==> src/rtl/drr_port_arbiter_if.sv <==
// drr_port_arbiter_if
// Handshake bundle between the four ingress pointer FIFOs, the frame mover
// and the deficit-round-robin arbiter.
//   req_valid  per-port head frame present
//   req_len    per-port head frame length, port p at [p*LEN_W +: LEN_W]
//   bp         shared frame buffer full; blocks new grants only
//   xfer_done  one-cycle pulse from the mover when the granted frame is moved
//   grant      one-hot granted port, held for the whole transfer
//   grant_vld  grant and grant_len are valid
//   grant_len  length of the granted frame
// Modports: master = FIFO/mover side, slave = arbiter side.
interface drr_port_arbiter_if #(
  parameter int LEN_W = 11
);
  logic [3:0]         req_valid;
  logic [4*LEN_W-1:0] req_len;
  logic               bp;
  logic               xfer_done;
  logic [3:0]         grant;
  logic               grant_vld;
  logic [LEN_W-1:0]   grant_len;

  modport master (
    output req_valid, req_len, bp, xfer_done,
    input  grant, grant_vld, grant_len
  );

  modport slave (
    input  req_valid, req_len, bp, xfer_done,
    output grant, grant_vld, grant_len
  );
endinterface

==> src/rtl/drr_port_arbiter.sv <==
// drr_port_arbiter
// Deficit-round-robin scheduler choosing which ingress port's head frame is
// moved next into the shared switch-core frame buffer. Each visit to a port
// adds its byte quantum to its deficit; frames are granted while the deficit
// covers the head-frame length. A grant is held until the mover pulses
// xfer_done, after which the same port may send again from its remainder.
// Ports:
//   clk          rising-edge clock
//   rst          synchronous active-high reset
//   cfg_quantum  per-port quantum, port p at [p*Q_W +: Q_W]; 0 disables port
//   bus          handshake bundle (slave side)
//   busy         high whenever the scheduler is not idle
//   ptr_dbg      current round-robin pointer
module drr_port_arbiter #(
  parameter int LEN_W = 11,
  parameter int Q_W   = 12,
  parameter int DEF_W = 14
) (
  input  logic                 clk,
  input  logic                 rst,
  input  logic [4*Q_W-1:0]     cfg_quantum,
  drr_port_arbiter_if.slave    bus,
  output logic                 busy,
  output logic [1:0]           ptr_dbg
);

  typedef enum logic [1:0] {
    ST_IDLE  = 2'd0,
    ST_VISIT = 2'd1,
    ST_CHECK = 2'd2,
    ST_WAIT  = 2'd3
  } state_t;

  localparam logic [DEF_W-1:0] DEF_MAX = {DEF_W{1'b1}};

  state_t             state_r, state_s;
  logic [1:0]         ptr_r, ptr_s;
  logic [DEF_W-1:0]   deficit_r [4];
  logic [DEF_W-1:0]   deficit_s [4];
  logic [3:0]         grant_r, grant_s;
  logic               grant_vld_r, grant_vld_s;
  logic [LEN_W-1:0]   grant_len_r, grant_len_s;
  logic               busy_r;

  logic [Q_W-1:0]     cur_quantum_s;
  logic [LEN_W-1:0]   cur_len_s;
  logic               cur_req_s;
  logic [DEF_W-1:0]   cur_def_s;

  // Deficit plus quantum, clamped so a long-starved port can never wrap.
  function automatic logic [DEF_W-1:0] sat_add(input logic [DEF_W-1:0] def,
                                               input logic [Q_W-1:0]   q);
    logic [DEF_W:0] sum;
    sum = (DEF_W+1)'(def) + (DEF_W+1)'(q);
    if (sum[DEF_W]) begin
      return DEF_MAX;
    end else begin
      return sum[DEF_W-1:0];
    end
  endfunction

  // Select the quantum, head frame and deficit of the port under the pointer.
  always_comb begin
    cur_quantum_s = cfg_quantum[int'(ptr_r)*Q_W +: Q_W];
    cur_len_s     = bus.req_len[int'(ptr_r)*LEN_W +: LEN_W];
    cur_req_s     = bus.req_valid[ptr_r];
    cur_def_s     = deficit_r[ptr_r];
  end

  // Next-state and next-output logic of the scheduler.
  always_comb begin
    state_s     = state_r;
    ptr_s       = ptr_r;
    grant_s     = grant_r;
    grant_vld_s = grant_vld_r;
    grant_len_s = grant_len_r;
    for (int i = 0; i < 4; i++) begin
      deficit_s[i] = deficit_r[i];
    end

    case (state_r)
      ST_IDLE: begin
        if ((bus.req_valid != 4'd0) && !bus.bp) begin
          state_s = ST_VISIT;
        end else begin
          state_s = ST_IDLE;
        end
      end

      ST_VISIT: begin
        // An empty or disabled port forfeits any saved credit.
        if (!cur_req_s || (cur_quantum_s == {Q_W{1'b0}})) begin
          deficit_s[ptr_r] = {DEF_W{1'b0}};
          ptr_s            = ptr_r + 2'd1;
          if (bus.req_valid == 4'd0) begin
            state_s = ST_IDLE;
          end else begin
            state_s = ST_VISIT;
          end
        end else begin
          deficit_s[ptr_r] = sat_add(cur_def_s, cur_quantum_s);
          state_s          = ST_CHECK;
        end
      end

      ST_CHECK: begin
        if (bus.bp) begin
          state_s = ST_CHECK;
        end else if (cur_req_s && (cur_def_s >= DEF_W'(cur_len_s))) begin
          grant_s          = 4'b0001 << ptr_r;
          grant_vld_s      = 1'b1;
          grant_len_s      = cur_len_s;
          deficit_s[ptr_r] = cur_def_s - DEF_W'(cur_len_s);
          state_s          = ST_WAIT;
        end else if (!cur_req_s) begin
          deficit_s[ptr_r] = {DEF_W{1'b0}};
          ptr_s            = ptr_r + 2'd1;
          state_s          = ST_VISIT;
        end else begin
          // Credit kept for the next round; the head frame is too long for now.
          ptr_s   = ptr_r + 2'd1;
          state_s = ST_VISIT;
        end
      end

      ST_WAIT: begin
        // Return to CHECK on the same port so it can use its remaining credit.
        if (bus.xfer_done) begin
          grant_s     = 4'd0;
          grant_vld_s = 1'b0;
          state_s     = ST_CHECK;
        end else begin
          state_s = ST_WAIT;
        end
      end

      default: begin
        state_s = ST_IDLE;
      end
    endcase
  end

  // State, pointer, deficit and output registers.
  always_ff @(posedge clk) begin
    if (rst) begin
      state_r     <= ST_IDLE;
      ptr_r       <= 2'd0;
      grant_r     <= 4'd0;
      grant_vld_r <= 1'b0;
      grant_len_r <= {LEN_W{1'b0}};
      busy_r      <= 1'b0;
      for (int i = 0; i < 4; i++) begin
        deficit_r[i] <= {DEF_W{1'b0}};
      end
    end else begin
      state_r     <= state_s;
      ptr_r       <= ptr_s;
      grant_r     <= grant_s;
      grant_vld_r <= grant_vld_s;
      grant_len_r <= grant_len_s;
      busy_r      <= (state_s != ST_IDLE);
      for (int i = 0; i < 4; i++) begin
        deficit_r[i] <= deficit_s[i];
      end
    end
  end

  assign bus.grant     = grant_r;
  assign bus.grant_vld = grant_vld_r;
  assign bus.grant_len = grant_len_r;
  assign busy          = busy_r;
  assign ptr_dbg       = ptr_r;

endmodule

==> src/flat_wrapper.sv <==
// flat-port wrapper written by rule: the top's interface ports become plain ports
module drr_port_arbiter_flat 
#(
  parameter int LEN_W = 11,
  parameter int Q_W   = 12,
  parameter int DEF_W = 14
)
  (clk, rst, cfg_quantum, busy, ptr_dbg, bus_req_valid, bus_req_len, bus_bp, bus_xfer_done, bus_grant, bus_grant_vld, bus_grant_len);
  drr_port_arbiter_if #(.LEN_W(LEN_W)) bus_i ();
  input  logic clk;
  input  logic rst;
  input  logic [4*Q_W-1:0] cfg_quantum;
  output logic busy;
  output logic [1:0] ptr_dbg;
  input wire logic [$bits(bus_i.req_valid)-1:0] bus_req_valid;
  input wire logic [$bits(bus_i.req_len)-1:0] bus_req_len;
  input wire logic [$bits(bus_i.bp)-1:0] bus_bp;
  input wire logic [$bits(bus_i.xfer_done)-1:0] bus_xfer_done;
  output wire logic [$bits(bus_i.grant)-1:0] bus_grant;
  output wire logic [$bits(bus_i.grant_vld)-1:0] bus_grant_vld;
  output wire logic [$bits(bus_i.grant_len)-1:0] bus_grant_len;
  assign bus_i.req_valid = bus_req_valid;
  assign bus_i.req_len = bus_req_len;
  assign bus_i.bp = bus_bp;
  assign bus_i.xfer_done = bus_xfer_done;
  assign bus_grant = bus_i.grant;
  assign bus_grant_vld = bus_i.grant_vld;
  assign bus_grant_len = bus_i.grant_len;
  drr_port_arbiter #(.LEN_W(LEN_W), .Q_W(Q_W), .DEF_W(DEF_W)) u_core (.clk(clk), .rst(rst), .cfg_quantum(cfg_quantum), .bus(bus_i), .busy(busy), .ptr_dbg(ptr_dbg));
endmodule
==> config.mk <==
export PLATFORM = ihp-sg13g2
export DESIGN_NAME = drr_port_arbiter_flat
export DESIGN_NICKNAME = d
export VERILOG_FILES = /design/src/rtl/drr_port_arbiter_if.sv /design/src/rtl/drr_port_arbiter.sv /design/src/flat_wrapper.sv
export SDC_FILE = /design/constraint.sdc
export NUM_CORES = 1
export LEC_CHECK = 0
export BUFFER_PORTS_ARGS = -buffer_cell sg13g2_buf_2
export CAP_MARGIN = 20
export CORE_AREA = 17 17 197 200
export DETAILED_ROUTE_END_ITERATION = 10
export DIE_AREA = 0 0 214 217
export SLEW_MARGIN = 20
export SYNTH_ARGS = -nofsm -noshare
export SYNTH_HDL_FRONTEND = slang
export SYNTH_SLANG_ARGS = --single-unit
==> constraint.sdc <==
create_clock -name clk -period 4 [get_ports clk]
set_input_delay 0.2 -clock clk [delete_from_list [all_inputs] [get_ports clk]]
set_output_delay 0.2 -clock clk [all_outputs]
set_load 0.01 [all_outputs]
# == Word-level counts from Yosys, hierarchy flattened ==
# Memory sizes are Yosys's and may differ from the RTL's. A register that Yosys moved wholly into a read port is not among the register bits.
# Cells that the tools add are included.
# totals
reg_bits,21
ramBits,56
in_bits,100
out_inout_bits,19
memories,1
# mem_list
memory,words,width,read_ports,rd_ports_with_merged_regs,write_ports,line_no,text
u_core.deficit_r,4,14,5,1,4,drr_port_arbiter.sv:38,logic [DEF_W-1:0] deficit_r [4];
# op_classes
addsub,3
mul,2
n_lt_le_gt_ge,4
eq_ne,8
shifts,3
mux,42
n_bitwise,8
reduce_logical,16
# op_table
cell,n
56-bit two-way mux,4
56-bit bitwise mux,2
14-bit two-way mux,8
56-bit case mux with 2 select lines,1
56-bit AND,1
56-bit NOT,1
48-bit by 32-bit variable part select with 12-bit output,1
44-bit by 32-bit variable part select with 11-bit output,1
14-bit demux with 2-bit select,1
2-bit two-way mux,8
14-bit by 12-bit adder with 15-bit output,1
14-bit by 11-bit >= comparator with 1-bit output,1
14-bit by 11-bit subtractor with 14-bit output,1
12-bit zero test,1
4-bit two-way mux,3
1-bit two-way mux,10
2-bit case mux with 4 select lines,1
4-bit case mux with 2 select lines,1
4-bit AND reduction,2
"2-bit by 4-bit multiplier with 6-bit output, second input constant",1
"2-bit != test, second input constant",3
2-bit nonzero test,3
"2-bit == test, second input constant",2
4-bit zero test,1
other kinds (20),27

# == Logic depth before layout (Yosys ltp) ==
# Gate-level depths: netlist of run 1.
# depth
word_depth,12
ltp_mapped,17

# == Worst setup path after synthesis of run 1 ==
# Ideal clock, no wire load.
# synth_timing
path_type,reg2reg
startpoint,register u_core.ptr_r[1] (netlist: u_core.ptr_dbg[1])
endpoint,memory u_core.deficit_r[3][0]
setup_ns,0.118
arrival_time_ns,1.960
required_time_ns,3.882
slack_ns,1.922
path_stages_with_launch,17
path_buffers,5
period_less_slack_ns,2.078
path_cell_list,dfrbpq_1 buf_16 buf_16 mux4_1 buf_4 nor4_1 nand3_1 and2_1 buf_4 and2_1 nor4_2 a21oi_2 a21oi_1 buf_4 and4_1 a22oi_1 nand2_1
# synth_rtl
item,line_no,text
start: declaration,drr_port_arbiter.sv:37,"logic [1:0] ptr_r, ptr_s;"
start signal: assignment,drr_port_arbiter.sv:157,ptr_r <= ptr_s;
end: declaration,drr_port_arbiter.sv:38,

==> impl_metrics.prom, run 1 <==
# TYPE chip_impl_metric gauge
chip_impl_metric{name="metal3RoutedLength",unit="um"} 16200
chip_impl_metric{name="cts_max_level",unit=""} 4
chip_impl_info{name="status",value="finished, violations left"} 1
chip_impl_metric{name="setup_total_negative_slack",unit="ns"} 0
chip_impl_info{name="post-synth-top-area-cell",value="sg13g2_dfrbpq_1"} 1
chip_impl_metric{name="cts_hold_buffers",unit=""} 0
chip_impl_metric{name="global_route.overflow_total",unit=""} 0
chip_impl_metric{name="route.detailed.vias_per_inst",unit=""} 6.90
chip_impl_metric{name="power.density",unit="mW/mm^2"} 182
chip_impl_info{name="hold_path.class",value="in -> reg"} 1
chip_impl_metric{name="port_buffers",unit=""} 118
chip_impl_metric{name="fmax",unit="MHz"} 305
chip_impl_metric{name="ant_diodes",unit=""} 0
chip_impl_info{name="critPathKind",value="reg -> reg"} 1
chip_impl_metric{name="net-switching-power",unit="mW"} 0.716
chip_impl_metric{name="slew_headroom",unit="%"} 74.6
chip_impl_metric{name="switching_share",unit="%"} 26.7
chip_impl_metric{name="core.rowCount",unit=""} 47
chip_impl_metric{name="setup_viol",unit=""} 0
chip_impl_metric{name="cts_setup_buffers",unit=""} 0
chip_impl_info{name="setup_repair_after_global_routing_missed_its_margin",value="no"} 1
chip_impl_metric{name="maximum_number_of_pins_on_one_net_before_global_route_repair",unit=""} 17
chip_impl_metric{name="power.share.clock",unit="%"} 32.7
chip_impl_metric{name="design_power_total",unit="mW"} 2.68
chip_impl_metric{name="num_vias",unit=""} 7440
chip_impl_metric{name="multiInputGateArea",unit="sq mm"} 0.00787
chip_impl_metric{name="synth-seq-cells",unit=""} 79
chip_impl_info{name="failed_checks",value="max-fanout violations"} 1
chip_impl_metric{name="min_period_over_period",unit="%"} 82.0
chip_impl_metric{name="sequential_element_share_of_the_synthesized_area",unit="%"} 30.2
chip_impl_metric{name="register_area",unit="sq mm"} 0.00387
chip_impl_metric{name="share_of_post_route_cells_with_drive_strength_above_1",unit="%"} 15.4
chip_impl_metric{name="synth.lib_cells_used.distinct",unit=""} 38
chip_impl_metric{name="worst_setup_hold_path_clk_slew",unit="ns"} 0.03
chip_impl_metric{name="ctsResizeCount",unit=""} 0
chip_impl_metric{name="synthesis.area",unit="sq mm"} 0.0128
chip_impl_metric{name="wl_metal2",unit="um"} 17500
chip_impl_metric{name="gpl.final_weighted_congestion",unit=""} 0.604
chip_impl_metric{name="postRouteAntennaNets",unit=""} 0
chip_impl_metric{name="finalNetCount",unit=""} 1180
chip_impl_metric{name="slew_violations",unit=""} 0
chip_impl_metric{name="routed_wire_length_per_instance",unit="um"} 33.6
chip_impl_metric{name="syn_inst",unit=""} 883
chip_impl_metric{name="grt_first_pass_wirelength",unit="um"} 54300
chip_impl_metric{name="postSynthAreaPerCell",unit="sq um"} 14.5
chip_impl_metric{name="critical_path.max_fanout",unit=""} 8
chip_impl_metric{name="ios",unit=""} 119
chip_impl_info{name="yosysMostFrequentCell",value="sg13g2_nand2_1"} 1
chip_impl_metric{name="place.detailed.hpwl",unit="um"} 29500
chip_impl_info{name="cts.root.buffer_cell",value="sg13g2_buf_8"} 1
chip_impl_metric{name="share_of_power_burned_in_combinational_logic",unit="%"} 25.2
chip_impl_metric{name="grt_pass1_vias",unit=""} 7326
chip_impl_info{name="synth.top_cells.by_area",value="sg13g2_dfrbpq_1 (30%), sg13g2_mux4_1 (11%), sg13g2_a21oi_1 (5.8%), sg13g2_o21ai_1 (5.4%), sg13g2_nand2_1 (5.3%)"} 1
chip_impl_metric{name="worst_path_largest_cell_delay",unit="ns"} 0.43
chip_impl_metric{name="dieHeight",unit="um"} 217
chip_impl_metric{name="cell_internal_pwr",unit="mW"} 1.96
chip_impl_metric{name="groute.usage.overall",unit="%"} 10.4
chip_impl_metric{name="setup.reg_to_reg.worst_slack",unit="ns"} 0.72
chip_impl_metric{name="timing_worst_slew_pin_value",unit="ns"} 0.638
chip_impl_metric{name="worstSkewPairLatency",unit="ns"} 0.31
chip_impl_metric{name="initial_core_util",unit="%"} 40.2
chip_impl_metric{name="worstRegToRegCells",unit=""} 13
chip_impl_metric{name="die_area",unit="sq mm"} 0.0464
chip_impl_info{name="worst_r2r_endpoint",value="u_core.deficit_r[1][1]$_SDFFE_PP0P_"} 1
chip_impl_info{name="cp-end-kind",value="register"} 1
chip_impl_metric{name="area_growth_syn_to_layout",unit="%"} 14.8
chip_impl_metric{name="taps",unit=""} 0
chip_impl_metric{name="synth-warning-count",unit=""} 1
chip_impl_metric{name="post-synth-top-area-fraction",unit="%"} 30.2
chip_impl_metric{name="peakVddDrop",unit="uV"} 7450
chip_impl_info{name="critical-path-top-cell-by-count",value="sg13g2_nor3_1"} 1
chip_impl_info{name="capture_endpoint_of_the_worst_hold_path",value="u_core.state_r[0]$_SDFF_PP0_"} 1
chip_impl_metric{name="finalHoldViolCount",unit=""} 0
chip_impl_metric{name="dr_wl_metal4",unit="um"} 2350
chip_impl_metric{name="max-clock-path-buffers",unit=""} 2
chip_impl_metric{name="worst_ep_arrival_time",unit="ns"} 3.42
chip_impl_metric{name="share_seq_of_total_power",unit="%"} 42.2
chip_impl_metric{name="drt-pass1-iter-count",unit=""} 5
chip_impl_metric{name="holdPathStages",unit=""} 3
chip_impl_info{name="crit_chain",value="buf_1 > mux4_1 > inv_2 > o21ai_1 > nand3_1 > a21oi_1 > nor3_1 > a21o_1 > buf_1 > nor3_1 > o21ai_1 > a22oi_1 > nor3_1"} 1
chip_impl_metric{name="core",unit="sq mm"} 0.0319
chip_impl_metric{name="drt_first_iter_violations",unit=""} 692
chip_impl_info{name="setup.worst_path.start_class",value="register"} 1
chip_impl_metric{name="tritoncts.num_buffers",unit=""} 17
chip_impl_metric{name="fin_hold_ws",unit="ns"} 0.162
chip_impl_info{name="cpMaxStageDelayCell",value="sg13g2_mux4_1"} 1
chip_impl_metric{name="max_cap_viol_count",unit=""} 0
chip_impl_metric{name="number_of_max_fanout_violations_in_the_final_report",unit=""} 1
chip_impl_info{name="synth_ff_type",value="sg13g2_dfrbpq_1"} 1
chip_impl_info{name="synth.cells.most_frequent",value="sg13g2_nand2_1 (93), sg13g2_nor2_1 (86), sg13g2_a21oi_1 (82), sg13g2_dfrbpq_1 (79), sg13g2_o21ai_1 (76)"} 1
chip_impl_metric{name="routed_wirelength",unit="um"} 36200
chip_impl_metric{name="critPathRequiredTime",unit="ns"} 4.15
chip_impl_metric{name="p_leak",unit="nW"} 1130
chip_impl_metric{name="chipWidth",unit="um"} 214
chip_impl_info{name="cts_tree",value="done"} 1
chip_impl_metric{name="cts.sinks",unit=""} 79
chip_impl_metric{name="post-route-drc-count",unit=""} 0
chip_impl_info{name="worst_hold_startpoint",value="bus_xfer_done"} 1
chip_impl_metric{name="initial_antenna_violation_count",unit=""} 0
chip_impl_metric{name="finClkSkew",unit="ns"} 0.00794
chip_impl_metric{name="num-fill-cells",unit=""} 1977
chip_impl_metric{name="final.min_clock_period",unit="ns"} 3.28
[routing by layer]
metal,up-vias,part of all wire (%),GRT usage (%)
Metal1,3591,-,-
Metal5,-,0.35,0
Metal2,3467,48,24.8
Metal3,360,45,17.1
Metal4,22,6.5,0.565
[cell usage in the layout, fill, tap and decap left out, types with 8 or more instances in the layout]
cell,count
sg13g2_tiehi,79
sg13g2_buf_2,120
sg13g2_buf_16,16
sg13g2_nand2b_1,26
sg13g2_buf_1,59
sg13g2_nor4_1,12
sg13g2_inv_1,17
sg13g2_and2_1,22
sg13g2_nor2_1,86
sg13g2_nand3_1,35
sg13g2_nand2_1,93
sg13g2_o21ai_1,76
sg13g2_or2_1,13
sg13g2_a22oi_1,42
sg13g2_a221oi_1,19
sg13g2_nor3_1,29
sg13g2_xnor2_1,17
sg13g2_a21oi_1,82
sg13g2_dfrbpq_1,79
sg13g2_mux4_1,38
sg13g2_xor2_1,12
sg13g2_nand2_2,8
sg13g2_a21o_1,31
sg13g2_nor2b_1,14
sg13g2_a21oi_2,8
sg13g2_nand4_1,10
[power by group through the flow]
stage,clock network (mW),registers (mW),logic (mW)
2_1_floorplan,0,1.13,0.501
3_3_place_gp,0,1.14,0.649
3_5_place_dp,0,1.14,0.652
4_1_cts,0.887,1.13,0.655
5_1_grt,0.921,1.13,0.729
6_report,0.875,1.13,0.674
[critical path: cells and delay by family, from the launching register on]
family / cells / cell delay [ns]
AOI/OAI and AO/OA: 5 / 1.06
buffers and inverters: 3 / 0.72
and+or+nand+nor: 4 / 0.56
muxes: 1 / 0.43
DFF: 1 / 0.35
[state kept, by name, summed over array words and instances, names as in the netlist, named ones only]
register              flops
u_core.busy               1
u_core.bus.grant_len     11
u_core.ptr_dbg            2
u_core.deficit_r         56
u_core.state_r            2
u_core.bus.grant_vld      1
u_core.bus.grant          4
[worst max-delay path by stage]
stage | start | to
final | register | u_core.deficit_r[1][1]$_SDFFE_PP0P_
after global routing | register | u_core.deficit_r[1][1]$_SDFFE_PP0P_
after CTS | register | u_core.deficit_r[1][1]$_SDFFE_PP0P_
after detailed placement | register | u_core.deficit_r[1][1]$_SDFFE_PP0P_
after global placement | register | u_core.deficit_r[1][1]$_SDFFE_PP0P_
after floorplan | u_core.ptr_dbg[1]$_SDFFE_PP0P_ | u_core.deficit_r[3][0]$_SDFFE_PP0P_
[cell families (layout without fill, tap and decap cells)]
group	Yosys count	after routing	share of synthesized area, %
simple gates	379	379	25.8
compound gates	259	259	21.0
buf+inv	98	216	8.29
flops	79	79	30.2
mux	38	38	11.3
xor+xnor	29	29	3.29
other cells	1	79	0.0567
[area by class of cell]
| class | count | area share (%) |
|---|---|---|
| flip-flops and latches | 79 | 26.3 |
| tie cells | 79 | 3.90 |
| multi-input cells | 705 | 53.5 |
| clock buffers | 17 | 5.10 |
| inverters | 18 | 0.691 |
| clock inverters | 1 | 0.0370 |
| repair buffers | 180 | 10.4 |
[stage by stage]
step           utilization, %  setup slack (ns)  cells  instance area, sq um
2_1_floorplan               -              1.92    961                 13400
3_3_place_gp             43.7             0.821   1061                 13900
3_5_place_dp             43.7             0.798   1061                 13900
4_1_cts                  46.1             0.799   1079                 14700
5_1_grt                  46.1             0.479   1079                 14700
6_report                 46.1             0.722   1079                 14700
Power figures use the tool's default switching activity.
==> inputs of run 2 (changes only) <==
ABC_AREA = 1   (was unset)
CORE_AREA = 17 17 207 210   (was 17 17 197 200)
DIE_AREA = 0 0 224 227   (was 0 0 214 217)
clock period = 3.4 ns   (was 4 ns; I/O delays follow)
==> run 2 against run 1 <==
  * The run still ends with max-fanout violations unresolved
  * Clock power rose by 18%
  * Worst hold slack got worse by 0.026 ns
  * Design area rose by 14%
  * Power rose to 2.6 times the previous value
  * Maximum frequency rose by 6.6%
  * Non-clock buffer count rose by 67
  * Largest power group is now combinational cells
==> impl_metrics.prom, run 2 <==
# TYPE chip_impl_metric gauge
chip_impl_metric{name="gpl.final_weighted_congestion",unit=""} 0.533
chip_impl_metric{name="initial_antenna_violation_count",unit=""} 0
chip_impl_metric{name="final_design_area_no_fill",unit="sq mm"} 0.0167
chip_impl_metric{name="final.min_clock_period",unit="ns"} 3.07
chip_impl_metric{name="routed_wirelength",unit="um"} 38500
chip_impl_metric{name="core.rowCount",unit=""} 50
chip_impl_info{name="hold_path.class",value="in -> reg"} 1
chip_impl_metric{name="worst_ep_arrival_time",unit="ns"} 3.26
chip_impl_metric{name="finalHoldViolCount",unit=""} 0
chip_impl_metric{name="peakVddDrop",unit="uV"} 11400
chip_impl_metric{name="drt-pass1-iter-count",unit=""} 4
chip_impl_info{name="r2r-start",value="u_core.ptr_dbg[0]$_SDFFE_PP0P_"} 1
chip_impl_metric{name="min_period_over_period",unit="%"} 90.4
chip_impl_metric{name="taps",unit=""} 0
chip_impl_metric{name="detailed_place.area",unit="sq mm"} 0.0159
chip_impl_metric{name="synth-warning-count",unit=""} 1
chip_impl_metric{name="finalNetCount",unit=""} 1678
chip_impl_metric{name="groute.usage.overall",unit="%"} 10.0
chip_impl_info{name="synth.cells.most_frequent",value="sg13g2_nand2_1 (420), sg13g2_nor2_1 (165), sg13g2_a21oi_1 (159), sg13g2_inv_1 (102), sg13g2_dfrbpq_1 (79)"} 1
chip_impl_metric{name="fmax",unit="MHz"} 325
chip_impl_metric{name="utilization",unit="%"} 46.7
chip_impl_info{name="cts.root.buffer_cell",value="sg13g2_buf_8"} 1
chip_impl_info{name="cp-end-kind",value="register"} 1
chip_impl_metric{name="wl_metal2",unit="um"} 18900
chip_impl_info{name="cts_tree",value="done"} 1
chip_impl_metric{name="critical_path.max_fanout",unit=""} 8
chip_impl_info{name="synth_ff_type",value="sg13g2_dfrbpq_1"} 1
chip_impl_metric{name="port_buffers",unit=""} 118
chip_impl_info{name="failed_checks",value="max-fanout violations"} 1
chip_impl_metric{name="postSynthAreaPerCell",unit="sq um"} 10.8
chip_impl_metric{name="max_cap_viol_count",unit=""} 0
chip_impl_metric{name="post-route-drc-count",unit=""} 0
chip_impl_metric{name="ios",unit=""} 119
chip_impl_info{name="top_signal_layer_used",value="Metal5"} 1
chip_impl_metric{name="max-clock-path-buffers",unit=""} 2
chip_impl_info{name="post-synth-top-area-cell",value="sg13g2_dfrbpq_1"} 1
chip_impl_info{name="critical-path-top-cell-by-count",value="sg13g2_buf_1"} 1
chip_impl_metric{name="largest_register_ffs",unit=""} 56
chip_impl_metric{name="routed_wire_length_per_instance",unit="um"} 24.4
chip_impl_metric{name="cts.sinks",unit=""} 79
chip_impl_metric{name="worstSkewPairLatency",unit="ns"} 0.30
chip_impl_metric{name="worstRegToRegCells",unit=""} 17
chip_impl_metric{name="slew_violations",unit=""} 0
chip_impl_metric{name="metal3RoutedLength",unit="um"} 17100
chip_impl_metric{name="place.detailed.hpwl",unit="um"} 31400
chip_impl_info{name="worst_hold_startpoint",value="bus_xfer_done"} 1
chip_impl_metric{name="initial_core_util",unit="%"} 39.8
chip_impl_metric{name="setup_viol",unit=""} 0
chip_impl_info{name="yosysMostFrequentCell",value="sg13g2_nand2_1"} 1
chip_impl_metric{name="num_vias",unit=""} 9203
chip_impl_metric{name="sequential_element_share_of_the_synthesized_area",unit="%"} 27.2
chip_impl_metric{name="timing_worst_slew_pin_value",unit="ns"} 0.605
chip_impl_metric{name="cell_internal_pwr",unit="mW"} 3.73
chip_impl_metric{name="grt_pass1_vias",unit=""} 8796
chip_impl_metric{name="worst_path_largest_cell_delay",unit="ns"} 0.30
chip_impl_metric{name="core",unit="sq mm"} 0.0358
chip_impl_info{name="largest_register",value="u_core.deficit_r"} 1
chip_impl_metric{name="worst_setup_hold_path_clk_slew",unit="ns"} 0.03
chip_impl_metric{name="ant_diodes",unit=""} 0
chip_impl_metric{name="post-synth-top-area-fraction",unit="%"} 27.2
chip_impl_metric{name="power.share.clock",unit="%"} 14.9
chip_impl_metric{name="global_route.overflow_total",unit=""} 0
chip_impl_metric{name="route.detailed.vias_per_inst",unit=""} 5.84
chip_impl_metric{name="number_of_max_fanout_violations_in_the_final_report",unit=""} 1
chip_impl_info{name="cpMaxStageDelayCell",value="sg13g2_a221oi_1"} 1
chip_impl_info{name="crit_chain",value="nand2_2 > inv_1 > buf_2 > buf_1 > a221oi_1 > nand4_1 > nor4_1 > nand4_1 > nand2_1 > buf_1 > buf_1 > buf_1 > a21o_1 > a21oi_1 > nor2_1 > nor2_1 > nor2_1"} 1
chip_impl_metric{name="dr_wl_metal4",unit="um"} 2460
chip_impl_metric{name="synth-seq-cells",unit=""} 79
chip_impl_metric{name="finClkSkew",unit="ns"} 0.00549
chip_impl_metric{name="slew_headroom",unit="%"} 75.9
chip_impl_info{name="setup.worst_path.start_class",value="register"} 1
chip_impl_metric{name="num-fill-cells",unit=""} 2361
chip_impl_metric{name="share_seq_of_total_power",unit="%"} 26.7
chip_impl_metric{name="synthesis.area",unit="sq mm"} 0.0142
chip_impl_metric{name="critPathRequiredTime",unit="ns"} 3.58
chip_impl_info{name="worst_r2r_endpoint",value="u_core.deficit_r[0][13]$_SDFFE_PP0P_"} 1
chip_impl_metric{name="holdPathStages",unit=""} 4
chip_impl_info{name="status",value="finished, violations left"} 1
chip_impl_metric{name="p_leak",unit="nW"} 1240
chip_impl_metric{name="switching_share",unit="%"} 45.9
chip_impl_metric{name="power.density",unit="mW/mm^2"} 412
chip_impl_metric{name="dieHeight",unit="um"} 227
chip_impl_metric{name="drt_first_iter_violations",unit=""} 630
chip_impl_metric{name="share_of_post_route_cells_with_drive_strength_above_1",unit="%"} 12.2
chip_impl_info{name="final_common_cell",value="sg13g2_nand2_1"} 1
chip_impl_info{name="mostFrequentLayoutCells",value="sg13g2_nand2_1 (419), sg13g2_nor2_1 (164), sg13g2_a21oi_1 (159)"} 1
chip_impl_metric{name="net-switching-power",unit="mW"} 3.16
chip_impl_metric{name="tritoncts.num_buffers",unit=""} 17
chip_impl_metric{name="maximum_number_of_pins_on_one_net_before_global_route_repair",unit=""} 17
chip_impl_metric{name="synth.lib_cells_used.distinct",unit=""} 31
chip_impl_metric{name="setup.reg_to_reg.worst_slack",unit="ns"} 0.33
chip_impl_metric{name="setup_total_negative_slack",unit="ns"} 0
chip_impl_info{name="critPathKind",value="reg -> reg"} 1
chip_impl_metric{name="area_growth_syn_to_layout",unit="%"} 17.5
chip_impl_metric{name="postRouteAntennaNets",unit=""} 0
chip_impl_metric{name="grt_first_pass_wirelength",unit="um"} 59000
chip_impl_metric{name="syn_inst",unit=""} 1318
chip_impl_metric{name="die_area",unit="sq mm"} 0.0508
chip_impl_metric{name="chipWidth",unit="um"} 224
chip_impl_metric{name="share_of_power_burned_in_combinational_logic",unit="%"} 58.4
chip_impl_info{name="capture_endpoint_of_the_worst_hold_path",value="u_core.state_r[0]$_SDFF_PP0_"} 1
chip_impl_info{name="synth.top_cells.by_area",value="sg13g2_dfrbpq_1 (27%), sg13g2_nand2_1 (21%), sg13g2_a21oi_1 (10%), sg13g2_nor2_1 (8.4%), sg13g2_nand3_1 (4.3%)"} 1
chip_impl_info{name="setup_repair_after_global_routing_missed_its_margin",value="no"} 1
chip_impl_metric{name="cts_max_level",unit=""} 4
[run 2: through the flow]
step	worst slack, ns	std cells	hold WS [ns]	power [mW]
2_1_floorplan	1.11	1396	0.305	4.72
3_3_place_gp	0.326	1549	0.289	5.72
3_5_place_dp	0.213	1549	0.298	5.75
4_1_cts	0.179	1568	0.116	6.80
5_1_grt	0.00903	1577	0.156	7.40
6_report	0.326	1577	0.135	6.89
[run 2: critical path: cells and delay by family, from the launching register on]
family / cells / cell delay (ns)
and+or+nand+nor: 8 / 1.03
DFF: 1 / 0.25
buffers and inverters: 6 / 1.16
AOI/OAI and AO/OA: 3 / 0.49
[run 2: what timing repair did]
action / 4_1_cts / 5_1_grt
hold endpoints to repair: 4 / 0
resized for setup: 0 / 6
setup endpoints to repair: 0 / 56
hold buffers: 1 / 0
setup buffers: 0 / 9
[run 2: how the worst max path moves through the flow]
stage / startpoint / end / slack (ns) / cells past startpoint
4_1_cts: u_core.ptr_dbg[1]$_SDFFE_PP0P_ / u_core.deficit_r[3][4]$_SDFFE_PP0P_ / 0.18 / 20
2_1_floorplan: u_core.ptr_dbg[1]$_SDFFE_PP0P_ / u_core.deficit_r[2][1]$_SDFFE_PP0P_ / 1.11 / 23
3_3_place_gp: u_core.ptr_dbg[1]$_SDFFE_PP0P_ / u_core.deficit_r[3][2]$_SDFFE_PP0P_ / 0.33 / 24
6_report: u_core.ptr_dbg[0]$_SDFFE_PP0P_ / u_core.deficit_r[0][13]$_SDFFE_PP0P_ / 0.33 / 17
3_5_place_dp: u_core.ptr_dbg[1]$_SDFFE_PP0P_ / u_core.deficit_r[3][4]$_SDFFE_PP0P_ / 0.21 / 20
5_1_grt: u_core.ptr_dbg[0]$_SDFFE_PP0P_ / u_core.deficit_r[0][13]$_SDFFE_PP0P_ / 0.009 / 17
[run 2: cells by family after synthesis]
group / after synthesis / synth area share, %
simple gates: 774 / 42.8
buf+inv: 189 / 10.6
compound gates: 246 / 16.5
xor+xnor: 29 / 2.95
flops: 79 / 27.2
other cells: 1 / 0.0509
[run 2: final cells by class]
class                   count  area (sq um)  area share (%)
clock buffers              17           749            4.48
clock inverters             1          5.44          0.0325
inverters                 105           581            3.47
multi-input cells        1049          8870            53.0
flip-flops and latches     79          3870            23.1
tie cells                  79           573            3.42
repair buffers            247          2100            12.5
[run 2: power groups by stage]
stage | registers (mW) | logic, mW | clock network [mW]
after floorplan | 1.80 | 2.92 | 0
final | 1.84 | 4.03 | 1.03
after detailed placement | 1.85 | 3.89 | 0
after global placement | 1.85 | 3.87 | 0
after CTS | 1.84 | 3.92 | 1.04
after global routing | 1.86 | 4.46 | 1.08
[run 2: routing by layer]
metal / global-route usage, % / vias up
Metal1: - / 4719
Metal2: 24.7 / 4111
Metal3: 16.1 / 365
Metal4: 0.392 / 8
Metal5: 0 / -
==> inputs of run 3 (changes only) <==
CTS_CLUSTER_SIZE = 7   (was unset)
REMOVE_ABC_BUFFERS = 1   (was unset)
==> run 3 against run 2 <==
  * The flow still finishes with violations (max-fanout violations)
  * Worst hold slack better by 0.0068 ns
  * Critical path depth is 7 higher
  * Die area stayed put
  * Utilization is 0.066 points lower
  * Critical endpoint unchanged
  * Largest power group unchanged
==> impl_metrics.prom, run 3 (synthesized netlist as in run 2, its figures left out) <==
# TYPE chip_impl_metric gauge
chip_impl_metric{name="num_vias",unit=""} 9334
chip_impl_metric{name="die_area",unit="sq mm"} 0.0508
chip_impl_metric{name="routed_wirelength",unit="um"} 41400
chip_impl_metric{name="gpl.final_weighted_congestion",unit=""} 0.546
chip_impl_info{name="largest_register",value="u_core.deficit_r"} 1
chip_impl_metric{name="initial_antenna_violation_count",unit=""} 0
chip_impl_metric{name="finalHoldViolCount",unit=""} 0
chip_impl_metric{name="largest_register_ffs",unit=""} 56
chip_impl_info{name="mostFrequentLayoutCells",value="sg13g2_nand2_1 (417), sg13g2_nor2_1 (164), sg13g2_a21oi_1 (159)"} 1
chip_impl_metric{name="port_buffers",unit=""} 118
chip_impl_metric{name="post-route-drc-count",unit=""} 0
chip_impl_metric{name="drt_first_iter_violations",unit=""} 698
chip_impl_metric{name="num-fill-cells",unit=""} 2397
chip_impl_metric{name="finalNonFillerCells",unit=""} 1579
chip_impl_metric{name="slew_headroom",unit="%"} 80.1
chip_impl_metric{name="share_of_post_route_cells_with_drive_strength_above_1",unit="%"} 11.8
chip_impl_info{name="failed_checks",value="max-fanout violations"} 1
chip_impl_metric{name="max_cap_viol_count",unit=""} 0
chip_impl_metric{name="p_leak",unit="nW"} 1230
chip_impl_metric{name="postRouteAntennaNets",unit=""} 0
chip_impl_metric{name="initial_core_util",unit="%"} 39.8
chip_impl_metric{name="design_power_total",unit="mW"} 6.93
chip_impl_info{name="cpMaxStageDelayCell",value="sg13g2_dfrbpq_1"} 1
chip_impl_info{name="critical-path-top-cell-by-count",value="sg13g2_buf_1"} 1
chip_impl_metric{name="route.detailed.vias_per_inst",unit=""} 5.91
chip_impl_metric{name="finClkSkew",unit="ns"} 0.00458
chip_impl_metric{name="ant_diodes",unit=""} 0
chip_impl_metric{name="tritoncts.num_buffers",unit=""} 17
chip_impl_metric{name="timing_worst_slew_pin_value",unit="ns"} 0.500
chip_impl_metric{name="number_of_placed_cells_counting_well_taps",unit=""} 1546
chip_impl_metric{name="slew_violations",unit=""} 0
chip_impl_info{name="cts.root.buffer_cell",value="sg13g2_buf_8"} 1
chip_impl_metric{name="number_of_max_fanout_violations_in_the_final_report",unit=""} 1
chip_impl_metric{name="peakVddDrop",unit="uV"} 19000
chip_impl_info{name="hold_path.class",value="in -> reg"} 1
chip_impl_metric{name="worst_path_largest_cell_delay",unit="ns"} 0.25
chip_impl_metric{name="ios",unit=""} 119
chip_impl_metric{name="cts_max_level",unit=""} 4
chip_impl_info{name="crit_chain",value="inv_2 > nor2_2 > buf_4 > buf_2 > a22oi_1 > and2_1 > xnor2_1 > nand2_2 > nand3_1 > nand3_1 > a21oi_2 > nand4_1 > nand4_1 > nand2_2 > buf_1 > buf_1 > buf_1 > buf_1 > nand2_1 > nand2_1 > a21oi_1 > nor2_1 > nor2_1 > nor2_1"} 1
chip_impl_metric{name="power.density",unit="mW/mm^2"} 414
chip_impl_metric{name="finalNetCount",unit=""} 1680
chip_impl_metric{name="global_route.overflow_total",unit=""} 0
chip_impl_info{name="final_common_cell",value="sg13g2_nand2_1"} 1
chip_impl_info{name="status",value="finished, violations left"} 1
chip_impl_metric{name="critPathRequiredTime",unit="ns"} 3.58
chip_impl_info{name="cts_tree",value="done"} 1
chip_impl_info{name="cp-end-kind",value="register"} 1
chip_impl_metric{name="chipWidth",unit="um"} 224
chip_impl_metric{name="worst_setup_hold_path_clk_slew",unit="ns"} 0.03
chip_impl_metric{name="worst_ep_arrival_time",unit="ns"} 3.29
chip_impl_metric{name="groute.usage.overall",unit="%"} 10.7
chip_impl_metric{name="core.rowCount",unit=""} 50
chip_impl_metric{name="final.min_clock_period",unit="ns"} 3.11
chip_impl_metric{name="grt_pass1_vias",unit=""} 9047
chip_impl_metric{name="cp_num_buf_inv",unit=""} 7
chip_impl_metric{name="dieHeight",unit="um"} 227
chip_impl_metric{name="min_period_over_period",unit="%"} 91.5
chip_impl_metric{name="routed_wire_length_per_instance",unit="um"} 26.2
chip_impl_metric{name="drt-pass1-iter-count",unit=""} 5
chip_impl_metric{name="grt_first_pass_wirelength",unit="um"} 62700
chip_impl_metric{name="core",unit="sq mm"} 0.0358
chip_impl_info{name="setup.worst_path.start_class",value="register"} 1
chip_impl_metric{name="taps",unit=""} 0
chip_impl_metric{name="maximum_number_of_pins_on_one_net_before_global_route_repair",unit=""} 17
chip_impl_metric{name="setup_viol",unit=""} 0
chip_impl_info{name="timing.critical_path.max_delay_family",value="simple AND/OR/NAND/NOR gates"} 1
chip_impl_metric{name="area_growth_syn_to_layout",unit="%"} 17.4
chip_impl_metric{name="cts.sinks",unit=""} 79
chip_impl_metric{name="max-clock-path-buffers",unit=""} 2
chip_impl_info{name="critPathKind",value="reg -> reg"} 1
chip_impl_metric{name="worstSkewPairLatency",unit="ns"} 0.30
chip_impl_metric{name="place.detailed.hpwl",unit="um"} 33400
chip_impl_metric{name="critical_path.max_fanout",unit=""} 8
chip_impl_metric{name="fmax",unit="MHz"} 321
==> run 3: cell count changes in the layout (fill, tap and decap cells not counted), sizes merged <==
cell,previous run,this run
buf,263,265
==> run 3: worst paths after layout <==
| check | slack [ns] | cells after the start | from | endpoint |
|---|---|---|---|---|
| setup / recovery | 0.29 | 24 | u_core.ptr_dbg[0]$_SDFFE_PP0P_ | u_core.deficit_r[0][13]$_SDFFE_PP0P_ |
| hold / removal | 0.14 | 4 | bus_xfer_done | u_core.state_r[0]$_SDFF_PP0_ |
| setup reg to reg | 0.29 | 24 | u_core.ptr_dbg[0]$_SDFFE_PP0P_ | u_core.deficit_r[0][13]$_SDFFE_PP0P_ |
| hold reg to reg | 0.30 | 2 | u_core.bus.grant[0]$_SDFFE_PP0P_ | u_core.bus.grant[0]$_SDFFE_PP0P_ |
==> run 3: worst register-to-register path, delay by kind of cell, from the launching register on <==
kind | cells | stage delay (ns)
xor+xnor | 1 | 0.14
compound gates | 3 | 0.23
simple gates | 13 | 1.21
flops | 1 | 0.25
buf+inv | 7 | 1.17
==> run 3: power by group <==
part	internal (mW)	total [mW]	switching, mW
registers	1.71	1.84	0.130
clock network	0.705	1.04	0.335
logic	1.28	4.04	2.76
==> run 3: area by class of cell <==
cell class,instances,area (sq um),share of cell area (%)
clock buffers,17,749,4.48
flip-flops and latches,79,3870,23.1
tie cells,79,573,3.43
inverters,105,582,3.48
repair buffers,249,2060,12.3
multi-input cells,1049,8880,53.1
clock inverters,1,5.44,0.0326
==> run 3: per-stage QoR <==
stage	TNS [ns]	utilization, %	hold slack [ns]	setup slack, ns	area (sq um)
2_1_floorplan	-39.89	-	0.223	-0.640	13900
3_3_place_gp	0	44.1	0.292	0.324	15800
3_5_place_dp	0	44.1	0.299	0.227	15800
4_1_cts	0	46.3	0.120	0.215	16600
5_1_grt	-0.00923	46.7	0.134	-0.00923	16700
6_report	0	46.7	0.142	0.289	16700
==> run 3: per-layer routing <==
metal   up-vias  GRT usage (%)  wire length [um]
Metal4        9          0.951              3540
Metal1     4732              -                 -
Metal3      407           17.0             18100
Metal2     4186           26.2             19700
Metal5        -              0               101
==> run 3: what timing repair did <==
action,CTS,global route
hold endpoints to repair,1,0
hold buffers,1,0
setup endpoints to repair,0,53
setup buffers,0,14
gates resized for setup,0,8
